===== config.mk =====
export PLATFORM = ihp-sg13g2
export DESIGN_NAME = win_scanner_flat
export DESIGN_NICKNAME = d
export VERILOG_FILES = /design/src/rtl/win_scanner_if.sv /design/src/rtl/win_scanner.sv /design/src/flat_wrapper.sv
export SDC_FILE = /design/constraint.sdc
export NUM_CORES = 1
export LEC_CHECK = 0
export ABC_AREA = 1
export BUFFER_PORTS_ARGS = -buffer_cell sg13g2_buf_2
export CAP_MARGIN = 15
export CORE_MARGIN = 25
export CORE_UTILIZATION = 41
export DETAILED_ROUTE_END_ITERATION = 8
export PLACE_DENSITY_LB_ADDON = 0.2
export SLEW_MARGIN = 0
export SYNTH_ARGS = -nofsm -noshare
export SYNTH_HDL_FRONTEND = slang
export SYNTH_SLANG_ARGS = --single-unit
export TNS_END_PERCENT = 10

===== constraint.sdc =====
create_clock -name clk -period 4.26 [get_ports clk]
set_input_delay 0.852 -clock clk [delete_from_list [all_inputs] [get_ports clk]]
set_output_delay 0.852 -clock clk [all_outputs]
set_load 0.1 [all_outputs]

===== src/rtl/win_scanner_if.sv =====
// Request/result bundle between the game controller and the win scanner.
// The controller side uses the master modport, the scanner the slave modport.
interface win_scanner_if #(
    parameter int ROWS    = 8,
    parameter int COLS    = 8,
    parameter int WIN_LEN = 4
);
    localparam int RW = $clog2(ROWS);
    localparam int CW = $clog2(COLS);
    localparam int LW = $clog2(WIN_LEN + 1);

    logic                   start;
    logic [RW-1:0]          move_row;
    logic [CW-1:0]          move_col;
    logic [ROWS*COLS*2-1:0] board_in;
    logic                   busy;
    logic                   done;
    logic [1:0]             winner;
    logic [1:0]             win_axis;
    logic [LW-1:0]          run_len;

    modport master (
        output start, move_row, move_col, board_in,
        input  busy, done, winner, win_axis, run_len
    );

    modport slave (
        input  start, move_row, move_col, board_in,
        output busy, done, winner, win_axis, run_len
    );
endinterface


===== src/rtl/win_scanner.sv =====
// Connect-N victory checker. Snapshots the board on start, then walks out from
// the last-played cell one cell per clock along four axes, counting contiguous
// pieces of the mover's colour, and stops on the first run of WIN_LEN.
module win_scanner #(
    parameter int ROWS    = 8,
    parameter int COLS    = 8,
    parameter int WIN_LEN = 4
) (
    input  logic         clk,
    input  logic         rst,
    win_scanner_if.slave bus
);
    localparam int RW  = $clog2(ROWS);
    localparam int CW  = $clog2(COLS);
    localparam int LW  = $clog2(WIN_LEN + 1);
    localparam int RW1 = RW + 1;
    localparam int CW1 = CW + 1;
    localparam int BW  = ROWS * COLS * 2;

    localparam logic [LW-1:0]        WIN_CNT = LW'(WIN_LEN);
    localparam logic signed [RW:0]   R_ONE   = RW1'(1);
    localparam logic signed [CW:0]   C_ONE   = CW1'(1);

    typedef enum logic [2:0] {IDLE, LOAD, POS, NEG, DONE} state_t;

    state_t             state;
    logic [BW-1:0]      snap;
    logic [RW-1:0]      move_r;
    logic [CW-1:0]      move_c;
    logic signed [RW:0] cur_r, vec_r, step_r, cand_r;
    logic signed [CW:0] cur_c, vec_c, step_c, cand_c;
    logic [1:0]         piece, axis, move_cell, cand_cell;
    logic [LW-1:0]      count, count_inc;
    logic               move_ok, cand_ok, cand_match;

    logic               busy_q, done_q;
    logic [1:0]         winner_q, win_axis_q;
    logic [LW-1:0]      run_len_q;

    // Two-bit cell (r,c) of a packed board; shifting avoids a wide select index.
    function automatic logic [1:0] cell_at(input logic [BW-1:0] b, input int r, input int c);
        logic [BW-1:0] sh;
        sh = b >> (2 * (r * COLS + c));
        return sh[1:0];
    endfunction

    // Candidate cell for the current axis/direction and the move-cell lookup.
    always_comb begin
        // NOTE: every signal gets a default first so no path leaves it unassigned (no latch).
        vec_r     = '0;
        vec_c     = '0;
        cand_cell = 2'b00;
        move_cell = 2'b00;
        case (axis)
            2'd0:    vec_c = C_ONE;
            2'd1:    vec_r = R_ONE;
            2'd2:    begin vec_r = R_ONE; vec_c = C_ONE;  end
            default: begin vec_r = R_ONE; vec_c = -C_ONE; end
        endcase
        step_r = (state == NEG) ? -vec_r : vec_r;
        step_c = (state == NEG) ? -vec_c : vec_c;
        cand_r = cur_r + step_r;
        cand_c = cur_c + step_c;
        // Read as unsigned, -1 becomes all ones, so one compare rejects both
        // edges; wrap-around into the next row can never look adjacent.
        cand_ok = (int'($unsigned(cand_r)) < ROWS) && (int'($unsigned(cand_c)) < COLS);
        if (cand_ok)
            cand_cell = cell_at(snap, int'($unsigned(cand_r)), int'($unsigned(cand_c)));
        cand_match = cand_ok && (cand_cell == piece);
        count_inc  = count + 1'b1;
        move_ok    = (int'(move_r) < ROWS) && (int'(move_c) < COLS);
        if (move_ok)
            move_cell = cell_at(snap, int'(move_r), int'(move_c));
    end

    // Capture the board and move when a request is accepted.
    // NOTE: the snapshot has no reset; it is always reloaded before LOAD reads it.
    always_ff @(posedge clk) begin
        if (state == IDLE && bus.start) begin
            snap   <= bus.board_in;
            move_r <= bus.move_row;
            move_c <= bus.move_col;
        end
    end

    // Scan sequencer with registered results.
    always_ff @(posedge clk or posedge rst) begin
        // NOTE: sequential state uses non-blocking assignments so every register
        // samples the pre-edge values of the others.
        if (rst) begin
            state      <= IDLE;
            busy_q     <= 1'b0;
            done_q     <= 1'b0;
            winner_q   <= 2'b00;
            win_axis_q <= 2'd0;
            run_len_q  <= '0;
            piece      <= 2'b00;
            axis       <= 2'd0;
            count      <= '0;
            cur_r      <= '0;
            cur_c      <= '0;
        end else begin
            case (state)
                IDLE: begin
                    if (bus.start) begin
                        busy_q     <= 1'b1;
                        winner_q   <= 2'b00;
                        win_axis_q <= 2'd0;
                        run_len_q  <= '0;
                        state      <= LOAD;
                    end
                end
                LOAD: begin
                    if (!move_ok || move_cell == 2'b00 || move_cell == 2'b11) begin
                        done_q <= 1'b1;
                        state  <= DONE;
                    end else begin
                        piece <= move_cell;
                        axis  <= 2'd0;
                        count <= LW'(1);
                        cur_r <= {1'b0, move_r};
                        cur_c <= {1'b0, move_c};
                        state <= POS;
                    end
                end
                POS, NEG: begin
                    if (cand_match) begin
                        count <= count_inc;
                        cur_r <= cand_r;
                        cur_c <= cand_c;
                        if (count_inc == WIN_CNT) begin
                            winner_q   <= piece;
                            win_axis_q <= axis;
                            run_len_q  <= WIN_CNT;
                            done_q     <= 1'b1;
                            state      <= DONE;
                        end
                    end else if (state == POS) begin
                        cur_r <= {1'b0, move_r};
                        cur_c <= {1'b0, move_c};
                        state <= NEG;
                    end else begin
                        if (count > run_len_q)
                            run_len_q <= count;
                        if (axis == 2'd3) begin
                            done_q <= 1'b1;
                            state  <= DONE;
                        end else begin
                            axis  <= axis + 2'd1;
                            count <= LW'(1);
                            cur_r <= {1'b0, move_r};
                            cur_c <= {1'b0, move_c};
                            state <= POS;
                        end
                    end
                end
                default: begin
                    done_q <= 1'b0;
                    busy_q <= 1'b0;
                    state  <= IDLE;
                end
            endcase
        end
    end

    assign bus.busy     = busy_q;
    assign bus.done     = done_q;
    assign bus.winner   = winner_q;
    assign bus.win_axis = win_axis_q;
    assign bus.run_len  = run_len_q;
endmodule


===== src/flat_wrapper.sv =====
// flat-port wrapper written by rule: the top's interface ports become plain ports
module win_scanner_flat 
#(
    parameter int ROWS    = 8,
    parameter int COLS    = 8,
    parameter int WIN_LEN = 4
)
  (clk, rst, bus_start, bus_move_row, bus_move_col, bus_board_in, bus_busy, bus_done, bus_winner, bus_win_axis, bus_run_len);
  win_scanner_if #(.ROWS(ROWS), .COLS(COLS), .WIN_LEN(WIN_LEN)) bus_i ();
  input  logic clk;
  input  logic rst;
  input wire logic [$bits(bus_i.start)-1:0] bus_start;
  input wire logic [$bits(bus_i.move_row)-1:0] bus_move_row;
  input wire logic [$bits(bus_i.move_col)-1:0] bus_move_col;
  input wire logic [$bits(bus_i.board_in)-1:0] bus_board_in;
  output wire logic [$bits(bus_i.busy)-1:0] bus_busy;
  output wire logic [$bits(bus_i.done)-1:0] bus_done;
  output wire logic [$bits(bus_i.winner)-1:0] bus_winner;
  output wire logic [$bits(bus_i.win_axis)-1:0] bus_win_axis;
  output wire logic [$bits(bus_i.run_len)-1:0] bus_run_len;
  assign bus_i.start = bus_start;
  assign bus_i.move_row = bus_move_row;
  assign bus_i.move_col = bus_move_col;
  assign bus_i.board_in = bus_board_in;
  assign bus_busy = bus_i.busy;
  assign bus_done = bus_i.done;
  assign bus_winner = bus_i.winner;
  assign bus_win_axis = bus_i.win_axis;
  assign bus_run_len = bus_i.run_len;
  win_scanner #(.ROWS(ROWS), .COLS(COLS), .WIN_LEN(WIN_LEN)) u_core (.clk(clk), .rst(rst), .bus(bus_i));
endmodule

==> results_dict.tcl, run 1 <==
set metrics [dict create \
    fin_tns_setup_ns 0 \
    antennaDiodeCount 0 \
    synthTopCellsByArea "dfrbpq_1, a21oi_1, nand2_1" \
    die_w_um 255.5 \
    ys_types 29 \
    syn2layout_area_growth_pct 22.64 \
    synthCells 1253 \
    utilization 0.5173 \
    via_per_inst 5.515 \
    synth_common_cells "nand2_1, a21oi_1, dfrbpq_1" \
    gp_congestion 0.5356 \
    rrSetupSlack_ns 1.18 \
    rsz0062_at_grt "no" \
    tap-cell-count 0 \
    crit_top_cell "nand2_1" \
    yosys.area.top_type "dfrbpq_1" \
    crit_chain "inv_1, nor2_1, xnor2_1, buf_1, buf_1, buf_1, buf_1, nand2_1, o21ai_1, nand3_1, nand2_1, nand2_1, nand2_1, nand2_1, nand3_1, nand3_1, nand3_1, xnor2_1, nor2_2, nand2_2, buf_1, o21ai_1, nand2_1, nand2_1" \
    yosysMostFrequentCell "nand2_1" \
    first_global_vias 9213 \
    hp-class "register to register" \
    crit_family "simple AND/OR/NAND/NOR gates" \
    slew_headroom 0.8052 \
    antenna_found_initial 0 \
    crit_fanout 8 \
    row_count 53 \
    yosys_most_used_dff "dfrbpq_1" \
    ant_nets 0 \
    clock_latency_ns 0.37 \
    r2r-end "u_core.cur_r[0]" \
    synth.avg_cell_area_sq_um 13.82 \
    end_kind "register" \
    place_hpwl_mm 32.62 \
    max_stage_delay_ns 0.34 \
    tritoncts "done" \
    cts_max_level 5 \
    startpoint "u_core.axis[0]" \
    worst_ep_required_time_ns 4.51 \
    drive_gt1_frac 0.1366 \
    cts_resized 0 \
    cts-root-buf "buf_8" \
    cp.arrival_ns 3.33 \
    post_cts.repair.setup_buffers 0 \
    design.core.area_sq_um 41060 \
    drc_errors 0 \
    die_area_sq_um 65300 \
    vias 8879 \
    period_share 0.7238 \
    gr-usage-all-layers 0.08012 \
    drtIter0Drc 376 \
    worstHoldStart "u_core.bus.busy" \
    r2r_cells 24 \
    cp-start-kind "register" \
    io_buffer_count 145 \
    status "finished, violations left" \
    cts-buffers-inserted 49 \
    first_pass_iters 4 \
    setup_viol_count_final 0 \
    fin_crit_ns 3.083 \
    cts.sinks 159 \
    pin_count 146 \
    violations "fanout limit" \
    clockBufferDepth 3 \
    fmax_mhz 324.3 \
    yosysTopAreaCellShare 0.4497 \
    tightestPinTransition_ns 0.4885 \
    grt_max_degree 17 \
    wirelength_mm 39.75 \
    min_to "u_core.bus.busy" \
    grt_overflow 0 \
    synth_seq_cells 159 \
    clk_pin_slew_ns 0.03 \
    grt_first_pass_wirelength_mm 60.90 \
    wl_per_cell_um 24.69 \
    drv_cap 0 \
    drv_slew 0 \
    drv_fanout 1 \
    final_net_count 1748 \
    cp.buffers_inverters 6 \
    hold_buffers 0 \
    dieHeight_um 255.5 \
    start_util 0.4219 \
    path_class "register to register" \
    yosys_warnings 1 \
    finalHoldViolations 0 \
    yosysSeqAreaShare 0.4497 \
    holdPathStages 2 \
    cpMaxStageDelayCell "xnor2_1" \
    reg2reg_from "u_core.axis[0]" \
    fin_skew_ns 0.006445 \
    syn_area_sq_um 17320 \
]
-- metal layers --
layer / global-route usage / vias up / wire length, um
Metal1: - / 4831 / -
Metal3: 0.1384 / 126 / 19110
Metal4: 0.0006630 / 0 / 753
Metal2: 0.1859 / 3922 / 19890
Metal5: 0 / - / 0
-- tightest hold or removal path, stage by stage, from the launching register on --
cell      delay, ns
dfrbpq_1       0.18
o21ai_1        0.04
nand2_1        0.04
-- worst max-delay path by stage --
| stage | to | slack [ns] | cells after the start |
|---|---|---|---|
| 6_report | u_core.cur_r[0] | 1.18 | 24 |
| 3_3_place_gp | u_core.cur_c[2] | 1.21 | 24 |
| 2_1_floorplan | u_core.cur_r[2] | 2.15 | 24 |
| 3_5_place_dp | u_core.cur_c[2] | 1.18 | 24 |
| 5_1_grt | u_core.cur_r[2] | 0.81 | 24 |
| 4_1_cts | u_core.cur_r[0] | 1.16 | 24 |
-- layout by cell type, fill, tap and decap left out, drive strengths merged --
cell type	count
a21o	2
a21oi	175
a221oi	1
a22oi	8
and2	1
buf	305
dfrbpq	159
inv	120
mux2	62
nand2	213
nand2b	36
nand3	116
nand3b	3
nand4	1
nor2	135
nor2b	16
nor3	4
o21ai	110
tiehi	134
xnor2	9
-- registers in the layout, summed over array words and instances, names as in the netlist --
signal / cells
u_core.bus.done: 1
u_core.state: 3
u_core.move_c: 3
u_core.bus.win_axis: 2
u_core.move_r: 3
u_core.bus.busy: 1
u_core.cur_r: 3
u_core.cur_c: 3
u_core.bus.run_len: 3
u_core.snap: 128
u_core.piece: 2
u_core.count: 3
u_core.bus.winner: 2
u_core.axis: 2
-- stage by stage --
step / hold slack, ns / instances / worst slack, ns / instance area, sq um
2_1_floorplan: 0.2793 / 1386 / 2.154 / 18290
3_3_place_gp: 0.2848 / 1560 / 1.212 / 19730
3_5_place_dp: 0.2919 / 1560 / 1.184 / 19730
4_1_cts: 0.3001 / 1610 / 1.164 / 21240
5_1_grt: 0.3205 / 1610 / 0.8142 / 21240
6_report: 0.2913 / 1610 / 1.177 / 21240
-- logic make-up after synthesis --
group	share of synthesized area
AND/OR/NAND/NOR	0.2435
AO/OA/AOI/OAI	0.1569
buffers and inverters	0.07699
flip-flops	0.4497
multiplexers	0.06494
XOR/XNOR	0.007542
other	0.0004190
-- cell type report --
type                       count  area [sq um]
fill                        2436         19820
tie                          134         972.5
inverter                     119         656.8
timing repair buffer         256          2123
multi-input combinational    892          8192
sequential                   159          7789
clock inverter                 1         5.443
clock buffer                  49          1504
Power of run 1 is not shown: default switching activity piles up to over one toggle a cycle in this logic, so the estimate is an artifact.
==> run 2, diff against run 1 <==
Settings changed: ABC_AREA 1 to 0.
Clock period 4.26 ns to 2.7 ns, I/O delays scaled along.
==> results_dict.tcl, run 2 <==
set metrics [dict create \
    status "finished, violations left" \
    violations "fanout limit, setup timing" \
    setup_viol_count_final 19 \
    synth.avg_cell_area_sq_um 20.61 \
    ant_nets 0 \
    rsz0062_at_grt "yes" \
    final_common_cell "buf_2" \
    design.core.area_sq_um 40970 \
    synth_seq_cells 159 \
    wl_metal3_mm 17.79 \
    min_to "u_core.bus.busy" \
    final_cell_mix "buf_2, mux2_1, dfrbpq_1" \
    tightestPinTransition_ns 0.3025 \
    holdPathStages 2 \
    gr-max-usage-layer "Metal2" \
    fmax_mhz 359.8 \
    antennaDiodeCount 0 \
    yosys_most_used_dff "dfrbpq_1" \
    io_buffer_count 145 \
    grt.metal4_usage 0 \
    synthTopCellsByArea "dfrbpq_1, mux2_1, mux4_1" \
    placed_area_sq_um 20140 \
    drc_errors 0 \
    cp.arrival_ns 3.04 \
    fin_skew_ns 0.01717 \
    slew_headroom 0.8794 \
    rrSetupSlack_ns -0.08 \
    path_class "register to register" \
    r2r-end "u_core.cur_c[1]" \
    setup_ws_ns -0.07908 \
    gr-usage-all-layers 0.07940 \
    grt_first_pass_wirelength_mm 58.38 \
    end_kind "register" \
    cts-root-buf "buf_8" \
    top_register "u_core.snap" \
    gp_congestion 0.5279 \
    worst_ep_required_time_ns 2.96 \
    crit_top_cell "buf_2" \
    crit_chain "nand3b_1, buf_4, and3_2, nor4_2, buf_2, xnor2_1, buf_2, mux2_1, a221oi_1, a221oi_1, a221oi_1, or4_1, a22oi_1, buf_2, o21ai_1, buf_1, buf_2, mux2_1" \
    startpoint "u_core.state[0]" \
    cp-start-kind "register" \
    crit_fanout 7 \
    gr-usage-metal3 0.1325 \
    via_per_inst 5.998 \
    cts_max_level 5 \
    stdcell_area_sq_um 21880 \
    drive_gt1_frac 0.2089 \
    syn2layout_area_growth_pct 26.95 \
    cts.sinks 159 \
    use_metal2 0.1907 \
    row_count 53 \
    reg2reg_from "u_core.state[0]" \
    r2r_cells 18 \
    clk_pin_slew_ns 0.03 \
    yosys_warnings 1 \
    ys_types 33 \
    hp-class "register to register" \
    drv_cap 0 \
    fin_crit_ns 2.779 \
    wl_metal4_mm 1.010 \
    worstHoldStart "u_core.bus.busy" \
    tap-cell-count 0 \
    finalHoldViolations 0 \
    synthCells 836 \
    yosysMostFrequentCell "mux2_1" \
    max_stage_delay_ns 0.19 \
    grt_max_degree 17 \
    die_area_sq_um 65030 \
    pin_count 146 \
    yosysSeqAreaShare 0.4520 \
    die_w_um 255.0 \
    cpMaxStageDelayCell "a221oi_1" \
    cts-buffers-inserted 49 \
    final_net_count 1392 \
    first_global_vias 7999 \
    wirelength_mm 39.15 \
    start_util 0.4207 \
    largest_reg_flops 128 \
    wl_metal2_mm 20.32 \
    syn_area_sq_um 17230 \
    drv_fanout 1 \
    drtIter0Drc 303 \
    grt_overflow 0 \
    wl_per_cell_um 31.22 \
    first_pass_iters 5 \
    vias 7522 \
    dieHeight_um 255.0 \
    tritoncts "done" \
    place_hpwl_mm 32.06 \
    clock_latency_ns 0.38 \
    synth_common_cells "mux2_1, dfrbpq_1, mux4_1" \
    antenna_found_initial 0 \
    clockBufferDepth 3 \
    period_share 1.029 \
    yosysTopAreaCellShare 0.4520 \
    drv_slew 0 \
    yosys.area.top_type "dfrbpq_1" \
]
## run 2: changes by cell type after synthesis, moves of 22 or more
| cell | delta |
|---|---|
| nor2_1 | -95 |
| mux2_1 | +113 |
| nand2_1 | -170 |
| a21oi_1 | -128 |
| inv_1 | -73 |
| nand3_1 | -96 |
| and2_1 | +22 |
| o21ai_1 | -71 |
| mux4_1 | +56 |
## run 2: logic make-up after synthesis
| group | Yosys count | synth area share |
|---|---|---|
| muxes | 232 | 0.3092 |
| and+or+nand+nor | 191 | 0.09918 |
| DFF | 159 | 0.4520 |
| AOI/OAI and AO/OA | 124 | 0.07272 |
| buffers and inverters | 117 | 0.05633 |
| xor gates and xnor gates | 12 | 0.01011 |
| other | 1 | 0.0004212 |
## run 2: final cells by class
type	count	area, sq um
Multi-Input combinational cell	559	8529
Sequential cell	159	7789
Timing Repair Buffer	311	2854
Inverter	41	223.2
Fill cell	2265	19090
Clock inverter	1	5.443
Tie cell	134	972.5
Clock buffer	49	1504
## run 2: critical path: cells and delay by family (launching register included)
kind	cells	cell delay, ns
xor+xnor	1	0.13
mux	2	0.32
simple gates	4	0.54
compound gates	5	0.79
flops	1	0.18
buf+inv	6	0.71
## run 2: what timing repair did
action | CTS | global route
hold buffers | 0 | 0
pin swaps | 4 | 16
endpoints found under the setup margin | 14 | 22
resized for setup | 4 | 15
setup buffers | 2 | 14
## run 2: per-layer routing
layer   part of all wire  vias up
Metal1                 -     3930
Metal3              0.45      148
Metal4             0.026        4
Metal2              0.52     3440
Metal5           0.00061        -
## run 2: worst max-delay path by stage
stage / to / slack, ns
after floorplan: u_core.cur_r[1] / 0.20
after global placement: u_core.cur_r[0] / -0.02
after detailed placement: u_core.cur_r[1] / -0.06
after CTS: u_core.cur_r[1] / -0.02
after global routing: u_core.cur_r[1] / -0.29
final: u_core.cur_c[1] / -0.08
## run 2: stage by stage
stage	TNS, ns	worst slack (ns)	util	hold slack, ns	instances
2_1_floorplan	0	0.1976	-	0.2917	969
3_3_place_gp	-0.06288	-0.02272	0.4917	0.2810	1188
3_5_place_dp	-0.2678	-0.05843	0.4917	0.2831	1188
4_1_cts	-0.07788	-0.01935	0.5295	0.2913	1240
5_1_grt	-5.252	-0.2890	0.5341	0.2925	1254
6_report	-0.7158	-0.07908	0.5341	0.2859	1254
Power of run 2 is left out for the same reason.
==> run 3, diff against run 2 <==
Settings changed: CORE_UTILIZATION 41 to 30.
Clock period 2.7 ns to 3.45 ns, I/O delays scaled along.
==> results_dict.tcl, run 3 (synthesized netlist as in run 2, its figures left out) <==
set metrics [dict create \
    drtIter0Drc 306 \
    grt_first_pass_wirelength_mm 59.97 \
    place_hpwl_mm 33.26 \
    fin_crit_ns 3.124 \
    syn2layout_area_growth_pct 22.19 \
    start_util 0.3027 \
    rsz0062_at_grt "no" \
    first_pass_iters 4 \
    placed_area_sq_um 19480 \
    largest_reg_flops 128 \
    r2r_cells 18 \
    design.core.area_sq_um 56930 \
    cts.sinks 159 \
    vias 7182 \
    drc_errors 0 \
    drv_slew 0 \
    violations "fanout limit" \
    holdPathStages 2 \
    fin_skew_ns 0.02237 \
    drive_gt1_frac 0.1804 \
    dp.cells 1131 \
    finalHoldViolations 0 \
    clockBufferDepth 3 \
    first_global_vias 7865 \
    pin_count 146 \
    drv_cap 0 \
    gp_congestion 0.5173 \
    tap-cell-count 0 \
    wirelength_mm 40.93 \
    clock_latency_ns 0.39 \
    fin_cells 1186 \
    via_per_inst 6.056 \
    top_register "u_core.snap" \
    hp-class "register to register" \
    worst_ep_required_time_ns 3.70 \
    cts-buffers-inserted 49 \
    io_buffer_count 145 \
    grt_overflow 0 \
    path_class "register to register" \
    stdcell_area_sq_um 21060 \
    fillers 3605 \
    gr-usage-all-layers 0.06352 \
    period_share 0.9055 \
    multi_input_area_sq_um 8466 \
    regArea_sq_um 7789 \
    end_kind "register" \
    fin_tns_setup_ns 0 \
    drv_fanout 1 \
    final_net_count 1324 \
    setup_viol_count_final 0 \
    row_count 63 \
    cts-root-buf "buf_8" \
    status "finished, violations left" \
    ant_nets 0 \
    antenna_found_initial 0 \
    final_common_cell "mux2_1" \
    die_w_um 289.7 \
    clk_pin_slew_ns 0.03 \
    wl_per_cell_um 34.51 \
    tightestPinTransition_ns 0.3384 \
    fmax_mhz 320.1 \
    cts_max_level 5 \
    dieHeight_um 289.7 \
    die_area_sq_um 83910 \
    crit_fanout 7 \
    antennaDiodeCount 0 \
    cp-start-kind "register" \
    tritoncts "done" \
    final_cell_mix "mux2_1, dfrbpq_1, buf_2" \
    cp.arrival_ns 3.38 \
    slew_headroom 0.8650 \
    grt_max_degree 17 \
]
run 3: cell type report:
class,count,area share
clock buffers,49,0.07143
clock inverters,1,0.0002585
inverters,41,0.01060
multi-input cells,559,0.4020
flip-flops and latches,159,0.3699
tie cells,134,0.04618
repair buffers,243,0.09960
run 3: timing repair:
item	CTS	global route
hold buffers	0	0
resized for setup	0	2
endpoints found under the setup margin	0	20
setup buffers	0	5
run 3: metal layers:
metal	global-route usage	wire length, um	vias to the layer above
Metal2	0.1517	21470	3265
Metal5	0	0	-
Metal1	-	-	3787
Metal4	0	671	0
Metal3	0.1066	18790	130
run 3: through the flow:
| stage | util | hold slack (ns) | worst slack, ns |
|---|---|---|---|
| after floorplan | - | 0.2917 | 0.9476 |
| after global placement | 0.3423 | 0.2795 | 0.1654 |
| after detailed placement | 0.3423 | 0.2841 | 0.1871 |
| after CTS | 0.3688 | 0.2944 | 0.1629 |
| after global routing | 0.3699 | 0.3282 | 0.01307 |
| final | 0.3699 | 0.2904 | 0.3260 |
run 3: final timing paths:
kind,start,to,slack (ns)
worst min-delay path,u_core.bus.busy,u_core.bus.busy,0.29
worst max-delay path,u_core.state[2],u_core.bus.run_len[1],0.33
min in group asynchronous,rst,u_core.bus.winner[1],0.60
worst min register to register,u_core.bus.busy,u_core.bus.busy,0.29
max in group asynchronous,rst,u_core.bus.run_len[0],2.30
worst max register to register,u_core.state[2],u_core.bus.run_len[1],0.33
run 3: critical path, cell delays in order, from the launching register on:
cell and delay, ns:
dfrbpq_1 0.22, nand3b_1 0.10, buf_4 0.11, buf_1 0.12
buf_1 0.17, nand3_1 0.12, a21oi_1 0.15, xnor2_1 0.32
buf_2 0.22, mux4_1 0.16, a22oi_1 0.09, o21ai_1 0.06
a221oi_1 0.25, nand3_1 0.15, a221oi_1 0.21, buf_1 0.19
buf_1 0.15, a221oi_1 0.10, or2_1 0.12
Power of run 3 is left out for the same reason.
